File: config.mk
export PLATFORM = asap7
export DESIGN_NAME = cell_draw_datapath
export DESIGN_NICKNAME = d
export VERILOG_FILES = /design/src/rtl/cell_draw_datapath_pkg.sv /design/src/rtl/cell_draw_datapath_counter.sv /design/src/rtl/cell_draw_datapath.sv
export SDC_FILE = /design/constraint.sdc
export NUM_CORES = 1
export LEC_CHECK = 0
export BUFFER_PORTS_ARGS = -buffer_cell BUFx2_ASAP7_75t_R
export CAP_MARGIN = 10
export CORE_ASPECT_RATIO = 1.75
export CORE_MARGIN = 0.5
export CORE_UTILIZATION = 49
export CORNER = TC
export CTS_CLUSTER_DIAMETER = 15
export CTS_CLUSTER_SIZE = 14
export DETAILED_ROUTE_END_ITERATION = 10
export MAX_ROUTING_LAYER = M5
export PLACE_DENSITY = 0.87
export REMOVE_ABC_BUFFERS = 1
export SYNTH_ARGS = -nofsm -noshare
export SYNTH_HDL_FRONTEND = slang
export SYNTH_SLANG_ARGS = --single-unit
File: constraint.sdc
# times in ps, capacitances in fF
create_clock -name clock -period 260 [get_ports clock]
set_clock_uncertainty 15 [all_clocks]
set_input_delay 26 -clock clock [delete_from_list [all_inputs] [get_ports clock]]
set_output_delay 26 -clock clock [all_outputs]
set_load 2 [all_outputs]
File: src/rtl/cell_draw_datapath_pkg.sv
// Shared constants for the cell drawing datapath.
//   - Screen geometry and cell size used for clamping and alignment.
//   - CELL_LOG2: number of offset bits per axis inside one cell.
//   - State encodings for the IDLE / PLOT / DONE machine.
package cell_draw_datapath_pkg;

  localparam int SCREEN_W  = 160;
  localparam int SCREEN_H  = 120;
  localparam int CELL_SIZE = 4;
  localparam int CELL_LOG2 = $clog2(CELL_SIZE);

  localparam logic [1:0] IDLE = 2'd0;
  localparam logic [1:0] PLOT = 2'd1;
  localparam logic [1:0] DONE = 2'd2;

endpackage

File: src/rtl/cell_draw_datapath_counter.sv
// cell_offset_counter: walks every pixel offset inside one square cell.
// The count is split so the low field is the x offset (fastest) and the
// high field is the y offset, giving row-major order.
// Ports:
//   clock, reset  - clock and asynchronous active-high reset
//   clear         - synchronous return to offset (0,0); wins over enable
//   enable        - advance one pixel
//   x_off, y_off  - current offset inside the cell
//   terminal      - high on the last pixel of the cell
module cell_offset_counter #(
  parameter int OFF_W = 2
) (
  input  logic             clock,
  input  logic             reset,
  input  logic             clear,
  input  logic             enable,
  output logic [OFF_W-1:0] x_off,
  output logic [OFF_W-1:0] y_off,
  output logic             terminal
);

  localparam int CNT_W = 2 * OFF_W;

  logic [CNT_W-1:0] cnt_r;

  // Pixel offset counter; wraps to zero after the last pixel.
  always_ff @(posedge clock or posedge reset) begin
    if (reset) begin
      cnt_r <= {CNT_W{1'b0}};
    end else if (clear) begin
      cnt_r <= {CNT_W{1'b0}};
    end else if (enable) begin
      cnt_r <= cnt_r + {{(CNT_W-1){1'b0}}, 1'b1};
    end else begin
      cnt_r <= cnt_r;
    end
  end

  assign x_off    = cnt_r[OFF_W-1:0];
  assign y_off    = cnt_r[CNT_W-1:OFF_W];
  assign terminal = (cnt_r == {CNT_W{1'b1}});

endmodule

File: src/rtl/cell_draw_datapath.sv
// cell_draw_datapath: latches a cell coordinate from the switches and,
// on a draw request, plots one CELL_SIZE x CELL_SIZE square into the VGA
// adapter at one pixel per cycle, then reports completion.
// Ports:
//   clock, reset     - clock and asynchronous active-high reset
//   ldX, ldY         - load x / y base from data_in (only when not plotting)
//   draw             - level request from the control FSM
//   data_in          - coordinate value
//   colour_in        - cell colour, captured when a burst starts
//   x_out, y_out     - pixel coordinate to the adapter (base when not plotting)
//   colour_out       - pixel colour
//   writeEn, busy    - high during every plotted pixel
//   done             - high after a burst until draw drops
module cell_draw_datapath #(
  parameter int X_W      = 8,
  parameter int Y_W      = 7,
  parameter int COLOUR_W = 3
) (
  input  logic                clock,
  input  logic                reset,
  input  logic                ldX,
  input  logic                ldY,
  input  logic                draw,
  input  logic [7:0]          data_in,
  input  logic [COLOUR_W-1:0] colour_in,
  output logic [X_W-1:0]      x_out,
  output logic [Y_W-1:0]      y_out,
  output logic [COLOUR_W-1:0] colour_out,
  output logic                writeEn,
  output logic                busy,
  output logic                done
);

  import cell_draw_datapath_pkg::*;

  // Clamp limits and alignment masks; clearing the low CELL_LOG2 bits after
  // clamping keeps base + offset on screen, so the adders can never wrap.
  localparam logic [X_W-1:0] X_MAX  = X_W'(SCREEN_W - 1);
  localparam logic [Y_W-1:0] Y_MAX  = Y_W'(SCREEN_H - 1);
  localparam logic [X_W-1:0] X_MASK = ~X_W'(CELL_SIZE - 1);
  localparam logic [Y_W-1:0] Y_MASK = ~Y_W'(CELL_SIZE - 1);

  logic [1:0]           state_r;
  logic [1:0]           state_next_s;
  logic [X_W-1:0]       x_base_r;
  logic [Y_W-1:0]       y_base_r;
  logic [COLOUR_W-1:0]  colour_r;
  logic [X_W-1:0]       x_in_s;
  logic [Y_W-1:0]       y_in_s;
  logic [X_W-1:0]       x_load_s;
  logic [Y_W-1:0]       y_load_s;
  logic                 load_ok_s;
  logic                 start_s;
  logic                 plotting_s;
  logic [CELL_LOG2-1:0] x_off_s;
  logic [CELL_LOG2-1:0] y_off_s;
  logic                 last_pix_s;

  assign x_in_s     = data_in[X_W-1:0];
  assign y_in_s     = data_in[Y_W-1:0];
  assign x_load_s   = ((x_in_s > X_MAX) ? X_MAX : x_in_s) & X_MASK;
  assign y_load_s   = ((y_in_s > Y_MAX) ? Y_MAX : y_in_s) & Y_MASK;
  assign plotting_s = (state_r == PLOT);
  // The base is frozen for the whole burst.
  assign load_ok_s  = !plotting_s;
  assign start_s    = (state_r == IDLE) && draw;

  // Offset counter is held at zero outside PLOT so IDLE/DONE show the base.
  cell_offset_counter #(
    .OFF_W (CELL_LOG2)
  ) u_offset (
    .clock    (clock),
    .reset    (reset),
    .clear    (!plotting_s),
    .enable   (plotting_s),
    .x_off    (x_off_s),
    .y_off    (y_off_s),
    .terminal (last_pix_s)
  );

  // Coordinate base registers, loaded from the switches outside a burst.
  always_ff @(posedge clock or posedge reset) begin
    if (reset) begin
      x_base_r <= {X_W{1'b0}};
      y_base_r <= {Y_W{1'b0}};
    end else begin
      if (ldX && load_ok_s) begin
        x_base_r <= x_load_s;
      end else begin
        x_base_r <= x_base_r;
      end
      if (ldY && load_ok_s) begin
        y_base_r <= y_load_s;
      end else begin
        y_base_r <= y_base_r;
      end
    end
  end

  // Cell colour, captured once as the burst starts.
  always_ff @(posedge clock or posedge reset) begin
    if (reset) begin
      colour_r <= {COLOUR_W{1'b0}};
    end else if (start_s) begin
      colour_r <= colour_in;
    end else begin
      colour_r <= colour_r;
    end
  end

  // State register.
  always_ff @(posedge clock or posedge reset) begin
    if (reset) begin
      state_r <= IDLE;
    end else begin
      state_r <= state_next_s;
    end
  end

  // Next-state logic; a started burst always runs to completion and DONE
  // waits for draw to drop so a held request cannot retrigger.
  always_comb begin
    state_next_s = state_r;
    case (state_r)
      IDLE: begin
        if (draw) begin
          state_next_s = PLOT;
        end else begin
          state_next_s = IDLE;
        end
      end
      PLOT: begin
        if (last_pix_s) begin
          state_next_s = DONE;
        end else begin
          state_next_s = PLOT;
        end
      end
      DONE: begin
        if (draw) begin
          state_next_s = DONE;
        end else begin
          state_next_s = IDLE;
        end
      end
      default: state_next_s = IDLE;
    endcase
  end

  // Output decode from the registered state and offsets.
  always_comb begin
    writeEn    = plotting_s;
    busy       = plotting_s;
    done       = (state_r == DONE);
    x_out      = x_base_r + {{(X_W-CELL_LOG2){1'b0}}, x_off_s};
    y_out      = y_base_r + {{(Y_W-CELL_LOG2){1'b0}}, y_off_s};
    colour_out = colour_r;
  end

endmodule

After elaboration in Yosys (flattened, before gate mapping)
Index checks and enable logic that the tools add are counted.
W data, S select, Z words.

operators by class
  $add $sub $neg = 3
  order comparisons = 2
  equal/unequal tests = 3
  mux-type cells = 7
  reduce and logical (&&, ||, !) cells = 5

operator list
  operator               number
  $add A8 B2 Y8          1
  $gt A8 B8 Y1 const B   1
  $mux W8                1
  $add A7 B2 Y7          1
  $gt A7 B7 Y1 const B   1
  $mux W7                1
  $pmux W2 S3            1
  $add A4 B1 Y4 const B  1
  $eq A4 B4 Y1 const B   1
  $mux W2                2
  $mux W4                1
  $logic_and A1 B1 Y1    3
  $eq A2 B1 Y1 const B   1
  $eq A2 B2 Y1 const B   1
  $logic_not A2 Y1       1
  $logic_not A1 Y1       1
  $mux W1                1

storage, ports and cells
  register bits = 20
  input port bits = 16
  output and inout bits = 21
  word-level logic and storage cells = 25

Depth between registers and ports, before layout
Gate-level depths: netlist of run 1.

  depth in word-level cells = 3
  mapped depth = 5
  depth with buffers taken out = 4

Hierarchy
A second synthesis of run 1 with hierarchy kept.

unflattened totals
  cells, all modules = 109
  area, all modules = 15.294 um2

by module, submodules not included
  module               instances  cells each  area an instance (um2)  seq. area each (um2)
  cell_draw_datapath   1          83          12.101                  6.065
  cell_offset_counter  1          26          3.193                   1.516

Worst setup path before layout of run 1
Ideal clock, no wire load.

  kind = reg2reg
  from = register state_r[0]
  to = register x_base_r[3]
  library setup time = 28.5 ps
  arrival = 160.2 ps
  required time = 216.5 ps
  path slack = 56.3 ps
  cell stages (with the launch flop) = 4
  buffers on the path = 1
  period minus slack after synthesis = 203.7 ps
  cells stage by stage = DFFASRHQNx1 > BUFx2 > OA211x2 > AOI22x1

on the way
  cells in the longest elaborated chain, start to end = 3

RTL lines
  item                    RTL line                   text
  from (decl)             cell_draw_datapath.sv:43   logic [1:0] state_r;
  from (signal assigned)  cell_draw_datapath.sv:116  state_r <= state_next_s;
  $eq A2 B1 Y1            cell_draw_datapath.sv:63   assign plotting_s = (state_r == PLOT);
  $logic_not A1 Y1        --
  $logic_and A1 B1 Y1     cell_draw_datapath.sv:87   if (ldX && load_ok_s) begin
  to (signal assigned)    cell_draw_datapath.sv:84   x_base_r <= {X_W{1'b0}};
  to (signal assigned)    cell_draw_datapath.sv:88   x_base_r <= x_load_s;
  to (signal assigned)    cell_draw_datapath.sv:90   x_base_r <= x_base_r;
  to (decl)               cell_draw_datapath.sv:45   logic [X_W-1:0] x_base_r;

No other way between the ends.
A chain may end at the register's enable or synchronous reset.

Final worst setup path of run 1
  from = register state_r[1]
  to = output done

on the way
  cells in the longest elaborated chain, start to end = 1

RTL lines
  item          RTL line                   text
  $eq A2 B2 Y1  cell_draw_datapath.sv:154  done = (state_r == DONE);
  to (decl)     cell_draw_datapath.sv:31   output logic done

No other way between the ends.

==> run_results.csv, run 1 <==
group,metric,value,unit
worst_hold_path,hp-start,"data_in[2]",
floorplanning,initial_core_util,51.3,%
synthesis,avgSynthCellArea,0.145,um^2
detailed_routing,vias,1154,
timing,final.setup.tns,0,ps
finish,area_growth,40.5,%
clock_tree,cts.sinks,20,
setup_path,cp.required,219,ps
synthesis,synth_seq_area_share,51.3,%
power,power.total,440,uW
grt,grt_pass1_vias,1181,
setup_path,crit_fanout,11,
setup_path,endpoint_kind,"output port",
timing,tightestPinTransition,167,ps
finish,drive_above_1_share,45.0,%
setup_path,cp.arrival,212,ps
worst_hold_path,min_to,"x_base_r[2]",
detailed_routing,wl,287,um
grt,grt_max_degree,21,
power,power_density,21200,mW/mm^2
synthesis,synthFlopType,"DFFASRHQNx1",
timing,setup_viol,0,
worst_hold_path,min_path_type,"in -> reg",
placement,place_ws,32.8,ps
power,p_leak,14.4,nW
clock_tree,ctsResizeCount,0,
placement,gp_congestion,0.580,
detailed_routing,ant_nets,0,
clock_tree,clk_latency,48,ps
timing,max_freq,3950,MHz
placement,hpwl,225,um
setup_path,critPathLaunchType,"flip-flop",
timing,hold_violations,0,
finish,nets,188,
clock_tree,cts_buffer_depth,2,
finish,n_fill_cell,152,
floorplanning,dieArea,42.6,um^2
synthesis,syn_inst,102,
synthesis,synth_warnings,1,
detailed_routing,wl_per_cell,1.29,um
timing,fin_crit_sh,97.5,%
job,drv_cap,0,
finish,finish.utilization,72.0,%
timing,fin_crit,253,ps
finish,post-route-cell-area,20.7,um^2
floorplanning,core-area,28.8,um^2
setup_path,crit_type,"reg -> out",
clock_tree,cts_max_level,1,
floorplanning,rows,26,
placement,placed_area,19.2,um^2
grt,grt_overflow_total,0,
setup_path,r2r_slack,31,ps
worst_hold_path,min_path_cells,4,
status,outcome,"complete, no violations",
clock_tree,cts_made_buffers,3,
timing,slew_headroom,47.7,%
grt,track_usage,11.2,%
clock_tree,cts_root_buf,"BUFx2",
setup_path,crit-reg2reg-launch,"state_r[0]",
setup_path,r2r-end,"y_base_r[3]",
finish,antenna_cells,0,
detailed_routing,drt_iter0_drc,7,
grt,grt_first_pass_wirelength,471,um
placement,numPortBuffers,34,
synthesis,synth_seq_cells,20,
setup_path,rr_worst_depth,4,
clock_tree,clk_pin_slew,38,ps
detailed_routing,m2_length,88,um
clock_tree,tritoncts,"built",
timing,rsz0062_at_grt,"false",
timing,maxSlewViolCount,0,
detailed_routing,routed-wl-m3,174,um
floorplanning,die_y,8.26,um
synthesis,synth_async_sr_flop_share,100,%
power,irDropWorstVdd,5.00,mV
detailed_routing,m4_length,16,um
floorplanning,pin_count,37,
timing,timing.final.ws_setup,6.55,ps
detailed_routing,drc_errors,0,
synthesis,netlist_area,14.8,um^2
detailed_routing,via_per_inst,5.17,
detailed_routing,drtPass1Iterations,4,
floorplanning,die_w,5.15,um
synthesis,synth_cell_types,24,
power by group:
part           leakage [nW]  switching [mW]  internal [mW]
Combinational          10.5           0.105          0.106
Sequential             3.66          0.0338          0.153
Clock                 0.281          0.0293         0.0136
Total                  14.4           0.168          0.272
kinds of logic (layout without fill, tap and decap cells):
| family | count (synthesis) | in the layout | synth area share, % |
|---|---|---|---|
| AOI/OAI and AO/OA | 31 | 31 | 24.9 |
| DFF | 20 | 20 | 51.3 |
| buffers and inverters | 34 | 84 | 12.4 |
| other | 1 | 20 | 0.296 |
| xor gates and xnor gates | 1 | 1 | 1.09 |
| and+or+nand+nor | 15 | 15 | 9.97 |
synthesized netlist by cell type (2+ instances only):
| cell | count | share of area, % |
|---|---|---|
| AO21x1 | 3 | 1.8 |
| INVx2 | 2 | 0.79 |
| AO221x2 | 2 | 2.2 |
| OR4x1 | 2 | 1.4 |
| OA21x2 | 6 | 4.1 |
| BUFx2 | 2 | 0.99 |
| DFFASRHQNx1 | 20 | 51 |
| AOI22x1 | 4 | 3.9 |
| OA211x2 | 8 | 6.3 |
| INVx1 | 27 | 8.0 |
| NAND2x1 | 5 | 3.0 |
| AOI21x1 | 4 | 3.2 |
| AND3x1 | 4 | 2.4 |
| BUFx6f | 2 | 2.0 |
| OAI21x1 | 2 | 1.6 |
stage by stage:
stage,std cells,hold WS [ps]
floorplan,117,19.4
global placement,204,38.3
detailed placement,204,38.5
CTS,223,1.26
global route,223,1.26
finish,223,0.208
how the worst max path moves through the flow:
stage	from	endpoint	slack, ps	cells after the start
after floorplan	state_r[0]	u_offset.cnt_r[2]	30	4
after global placement	state_r[1]	writeEn	38	3
after detailed placement	state_r[1]	y_base_r[3]	33	3
after CTS	state_r[1]	done	9	4
after global routing	state_r[1]	done	3	4
final	state_r[1]	done	7	4
final cells by class:
type / count / area [um^2] / area share, %
multi-input cells: 47 / 5.31 / 25.6
inverters: 30 / 1.40 / 6.75
clock buffers: 3 / 0.219 / 1.05
flip-flops and latches: 20 / 7.58 / 36.5
repair buffers: 50 / 3.78 / 18.2
tie cells: 20 / 0.875 / 4.22
well taps: 52 / 1.52 / 7.31
clock inverters: 1 / 0.0729 / 0.351
routing by layer:
layer,part of all wire [%],track usage (%),vias up
M1,-,-,448
M2,31,14.7,632
M3,61,21.4,59
M4,5.6,1.88,15
M5,2.8,3.13,0
M6,0,-,0
M7,0,-,-
state kept, by name (all words and copies together), names as in the netlist:
name and cells:
x_base_r 6, y_base_r 5, u_offset.cnt_r 4, colour_out 3, state_r 2
repair_timing:
item,in CTS,in global routing
setup buffers,4,0
endpoints found under the setup margin,3,0
endpoints found under the hold margin,24,0
hold buffers,11,0
worst max-delay path, cell delays in order (launching register included):
cell	delay [ps]
DFFASRHQNx1	82
BUFx6f	29
INVx5	12
AND2x4	20
BUFx2	20
placed cells by master (no fill, tap or decap), types with 2 or more instances in the layout:
| cell type | count |
|---|---|
| BUFx3 | 4 |
| OR4x1 | 2 |
| TIEHIx1 | 20 |
| AO221x2 | 2 |
| AOI21x1 | 4 |
| BUFx2 | 48 |
| OA21x2 | 6 |
| OA211x2 | 8 |
| AO21x1 | 3 |
| AOI22x1 | 4 |
| INVx1 | 27 |
| AND3x1 | 4 |
| OAI21x1 | 2 |
| NAND2x1 | 5 |
| INVx2 | 2 |
| DFFASRHQNx1 | 20 |
No activity file was read; power rests on OpenSTA's default activity.
==> run 2: changes to the inputs <==
--- a/config.mk
+++ b/config.mk
@@ -17,6 +17,7 @@
 export MAX_ROUTING_LAYER = M5
 export PLACE_DENSITY = 0.87
 export REMOVE_ABC_BUFFERS = 1
+export SETUP_SLACK_MARGIN = 20.0
 export SYNTH_ARGS = -nofsm -noshare
 export SYNTH_HDL_FRONTEND = slang
 export SYNTH_SLANG_ARGS = --single-unit
==> constraint.sdc (replaced) <==
# times in ps, capacitances in fF
create_clock -name clock -period 240 [get_ports clock]
set_clock_uncertainty 15 [all_clocks]
set_input_delay 24 -clock clock [delete_from_list [all_inputs] [get_ports clock]]
set_output_delay 24 -clock clock [all_outputs]
set_load 2 [all_outputs]
==> run_results.csv, run 2 (same netlist as run 1, synthesis figures left out) <==
group,metric,value,unit
detailed_routing,drt_iter0_drc,16,
clock_tree,cts_max_level,1,
setup_path,crit_chain,"BUFx3 -> NAND2x2 -> INVx2 -> BUFx3",
setup_path,endpoint_kind,"output port",
detailed_routing,ant_nets,0,
setup_path,cp_top_family,"flip-flops",
finish,n_fill_cell,128,
job,drv_cap,0,
detailed_routing,via_per_inst,5.16,
placement,hpwl,213,um
clock_tree,clk_latency,48,ps
setup_path,slowest_stage,"DFFASRHQNx1",
grt,track_usage,12.1,%
timing,hold_violations,1,
floorplanning,pin_count,37,
power,pwr-share-comb,51.7,%
setup_path,cp.arrival,195,ps
finish,post-route-cell-area,22.3,um^2
power,clkPwrFrac,9.2,%
setup_path,crit_type,"reg -> out",
floorplanning,core-area,28.8,um^2
status,violations,"hold timing",
power,irDropWorstVdd,5.96,mV
floorplanning,rows,26,
power,p_seq_share,39.1,%
power,power_density,22900,mW/mm^2
finish,area_growth,51.1,%
finish,final_common_cell,"BUFx2",
finish,largest_reg_flops,6,
setup_path,cp.required,201,ps
finish,antenna_cells,0,
placement,numPortBuffers,34,
clock_tree,cts.sinks,20,
detailed_routing,wl_per_cell,1.34,um
setup_path,max_stage_delay,73,ps
timing,final.setup.tns,0,ps
timing,rsz0062_at_grt,"true",
detailed_routing,drc_errors,0,
detailed_routing,wl,317,um
power,switching_share,37.5,%
finish,nets,202,
power,p_leak,17.1,nW
floorplanning,dieArea,42.6,um^2
detailed_routing,drtPass1Iterations,4,
floorplanning,initial_core_util,51.3,%
floorplanning,die_y,8.26,um
setup_path,path_buf_inv,3,
finish,finish.utilization,77.5,%
clock_tree,cts_made_buffers,3,
clock_tree,cts_root_buf,"BUFx2",
finish,regMostFlops,"x_base_r",
floorplanning,die_w,5.15,um
setup_path,path_common_cell,"BUFx3",
grt,grt_first_pass_wirelength,514,um
timing,max_freq,4260,MHz
clock_tree,cts_buffer_depth,2,
finish,layout_common_cells,"BUFx2 (48), INVx1 (27), DFFASRHQNx1 (20), TIEHIx1 (20), BUFx3 (15)",
clock_tree,clk_pin_slew,38,ps
placement,placed_area,19.2,um^2
setup_path,critPathLaunchType,"flip-flop",
status,outcome,"finished, violations left",
grt,grt_overflow_total,0,
grt,grt_max_degree,21,
timing,setup_viol,0,
finish,drive_above_1_share,50.3,%
power,p_int,320,uW
grt,grt_pass1_vias,1240,
timing,fin_crit_sh,97.7,%
worst_hold_path,min_path_type,"in -> reg",
setup_path,crit_fanout,3,
timing,tightestPinTransition,165,ps
clock_tree,tritoncts,"built",
detailed_routing,vias,1222,
placement,gp_congestion,0.582,
setup_path,r2r_slack,23,ps
finish,top_regs,"x_base_r x6, y_base_r x5, u_offset.cnt_r x4",
timing,maxSlewViolCount,0,
timing,hold_slack,-0.357,ps
timing,slew_headroom,48.4,%
power,switchingPower,192,uW
timing,fin_crit,234,ps
-- run 2: cell types whose count changed in the layout (fill, tap and decap cells not counted), sizes merged --
cell	previous run	this run
BUF	53	67
-- run 2: worst paths after layout --
check,cells after the start,startpoint,to
setup / recovery,4,state_r[1],busy
hold / removal,3,data_in[5],x_base_r[5]
setup reg to reg,6,state_r[1],y_base_r[2]
hold reg to reg,1,x_base_r[3],x_base_r[3]
max in group asynchronous,3,reset,y_base_r[4]
min in group asynchronous,3,reset,colour_out[2]
-- run 2: final cells by class --
cell class / instances / area [um^2] / share of cell area [%]
clock buffers: 3 / 0.219 / 0.980
clock inverters: 1 / 0.0729 / 0.327
inverters: 30 / 1.41 / 6.34
multi-input cells: 47 / 5.50 / 24.6
flip-flops and latches: 20 / 7.58 / 34.0
well taps: 52 / 1.52 / 6.79
tie cells: 20 / 0.875 / 3.92
repair buffers: 64 / 5.15 / 23.1
-- run 2: routing by layer --
layer	GRT usage [%]	vias up	wire [um]
M1	-	475	-
M2	15.8	651	92
M3	23.1	77	188
M4	1.98	19	23
M5	3.54	0	13
M6	-	0	0
M7	-	-	0
-- run 2: power groups by stage --
stage / registers, mW / logic [mW] / clock network (mW)
finish: 0.200 / 0.265 / 0.0470
global route: 0.202 / 0.276 / 0.0493
CTS: 0.200 / 0.243 / 0.0465
detailed placement: 0.207 / 0.217 / 0
global placement: 0.206 / 0.213 / 0
floorplan: 0.205 / 0.145 / 0
-- run 2: worst register-to-register path, stage delays in order (launching register included) --
cell and delay (ps):
DFFASRHQNx1 73, BUFx6f 27, INVx6 8, BUFx4f 21, OAI21x1 16, BUFx6f 23, AOI22x1 14
-- run 2: stage by stage --
stage               std cells  setup WS, ps  power (mW)
floorplan                 117          9.59       0.350
global placement          204          18.7       0.419
detailed placement        204          13.0       0.424
CTS                       230          8.06       0.490
global route              237          1.75       0.528
finish                    237          5.51       0.512
-- run 2: timing repair --
item	CTS	global route
hold buffers	12	2
setup buffers	10	5
resized for setup	5	4
endpoints found under the setup margin	7	8
endpoints found under the hold margin	33	2
pin swaps	2	1
==> run 3: changes to the inputs <==
--- a/config.mk
+++ b/config.mk
@@ -11,6 +11,7 @@
 export CORE_MARGIN = 0.5
 export CORE_UTILIZATION = 49
 export CORNER = TC
+export CTS_BUF_LIST = BUFx4_ASAP7_75t_R
 export CTS_CLUSTER_DIAMETER = 15
 export CTS_CLUSTER_SIZE = 14
 export DETAILED_ROUTE_END_ITERATION = 10
==> run_results.csv, run 3 (same netlist as run 1, synthesis figures left out) <==
group,metric,value,unit
detailed_routing,drt_iter0_drc,8,
detailed_routing,ant_nets,0,
placement,place_ws,13.0,ps
detailed_routing,wl_per_cell,1.38,um
setup_path,cp.arrival,202,ps
setup_path,crit_fanout,4,
timing,slew_headroom,48.1,%
worst_hold_path,min_path_type,"in -> reg",
grt,grtUsagem2,16.1,%
detailed_routing,wl,327,um
detailed_routing,drtPass1Iterations,4,
timing,hold_violations,0,
detailed_routing,m2_length,91,um
grt,track_usage,12.7,%
clock_tree,clk_latency,52,ps
power,irDropWorstVdd,6.63,mV
finish,area_growth,51.6,%
timing,timing.final.ws_setup,-1.27,ps
power,power_density,23300,mW/mm^2
finish,final_common_cell,"BUFx2",
finish,layout_common_cells,"BUFx2 (46), INVx1 (27), DFFASRHQNx1 (20), TIEHIx1 (20), BUFx3 (14)",
floorplanning,dieArea,42.6,um^2
job,drv_cap,0,
floorplanning,core-area,28.8,um^2
clock_tree,cts_max_level,1,
timing,setup_viol,2,
setup_path,crit_type,"reg -> out",
timing,maxSlewViolCount,0,
finish,top_regs,"x_base_r x6, y_base_r x5, u_offset.cnt_r x4",
floorplanning,die_w,5.15,um
placement,gp_congestion,0.582,
setup_path,endpoint_kind,"output port",
status,violations,"setup timing",
clock_tree,clk_pin_slew,24,ps
placement,numPortBuffers,34,
detailed_routing,m4_length,24,um
power,p_leak,17.2,nW
setup_path,critPathLaunchType,"flip-flop",
floorplanning,rows,26,
grt,grt_overflow_total,0,
clock_tree,cts_buffer_depth,2,
floorplanning,pin_count,37,
timing,fin_crit_sh,101,%
finish,regMostFlops,"x_base_r",
timing,rsz0062_at_grt,"true",
clock_tree,cts.sinks,20,
setup_path,cp.required,201,ps
timing,tightestPinTransition,166,ps
grt,grt_pass1_vias,1284,
floorplanning,die_y,8.26,um
grt,grt_max_degree,21,
detailed_routing,routed-wl-m3,194,um
clock_tree,cts_made_buffers,3,
finish,antenna_cells,0,
finish,largest_reg_flops,6,
detailed_routing,vias,1248,
detailed_routing,drc_errors,0,
finish,drive_above_1_share,50.3,%
grt,use_m4,2.18,%
timing,fin_crit,241,ps
clock_tree,cts_root_buf,"BUFx4",
grt,m3_usage,24.0,%
clock_tree,tritoncts,"built",
finish,finish.utilization,77.7,%
placement,hpwl,213,um
grt,grt_first_pass_wirelength,528,um
grt,busiest_layer,"M3",
floorplanning,initial_core_util,51.3,%
timing,max_freq,4140,MHz
status,outcome,"finished, violations left",
detailed_routing,via_per_inst,5.27,
finish,nets,202,
run 3: routing by layer:
| metal | part of all wire (%) | vias up |
|---|---|---|
| M7 | 0 | - |
| M5 | 4.9 | 0 |
| M6 | 0 | 0 |
| M4 | 7.3 | 21 |
| M2 | 28 | 664 |
| M3 | 59 | 88 |
| M1 | - | 475 |
run 3: path summary, 6_finish.rpt:
| path | start | endpoint | slack [ps] | cells after the start |
|---|---|---|---|---|
| hold / removal | data_in[5] | x_base_r[5] | 0.2 | 3 |
| max in group asynchronous | reset | y_base_r[4] | 169 | 3 |
| setup / recovery | state_r[1] | busy | -1 | 4 |
| hold reg to reg | x_base_r[4] | x_base_r[4] | 41 | 1 |
| min in group asynchronous | reset | x_base_r[3] | 10 | 3 |
| setup reg to reg | state_r[1] | y_base_r[2] | 26 | 6 |
run 3: what timing repair did:
action / 4_1_cts / 5_1_grt
resized for setup: 6 / 3
endpoints found under the hold margin: 34 / 0
pin swaps: 2 / 0
setup buffers: 10 / 4
hold buffers: 15 / 0
setup endpoints to repair: 7 / 8
run 3: final cells by class:
type | instances | area [um^2]
Inverter | 30 | 1.41
Tie cell | 20 | 0.875
Tap cell | 52 | 1.52
Sequential cell | 20 | 7.58
Clock inverter | 1 | 0.0729
Multi-Input combinational cell | 47 | 5.50
Clock buffer | 3 | 0.306
Timing Repair Buffer | 64 | 5.13
Fill cell | 128 | 6.42
run 3: worst max-delay path, stage by stage, from the launching register on:
cell	delay, ps
DFFASRHQNx1	73
BUFx3	30
NAND2x2	12
INVx2	12
BUFx3	21
run 3: per-stage QoR:
stage               hold slack, ps  power (mW)  cell area (um^2)  std cells  TNS [ps]
finish                       0.198       0.521              22.4        237     -1.87
floorplan                     17.4       0.350              15.2        117         0
global placement              36.2       0.419              19.2        204         0
global route                 0.983       0.536              22.4        237     -9.06
CTS                          0.354       0.503              22.0        233         0
detailed placement            36.5       0.424              19.2        204         0
run 3: report_power, final:
group          switching (mW)  leakage (nW)  total [mW]  internal, mW
logic                   0.126          13.1       0.262         0.137
clock network          0.0330         0.435      0.0575        0.0245
registers              0.0351          3.66       0.201         0.166
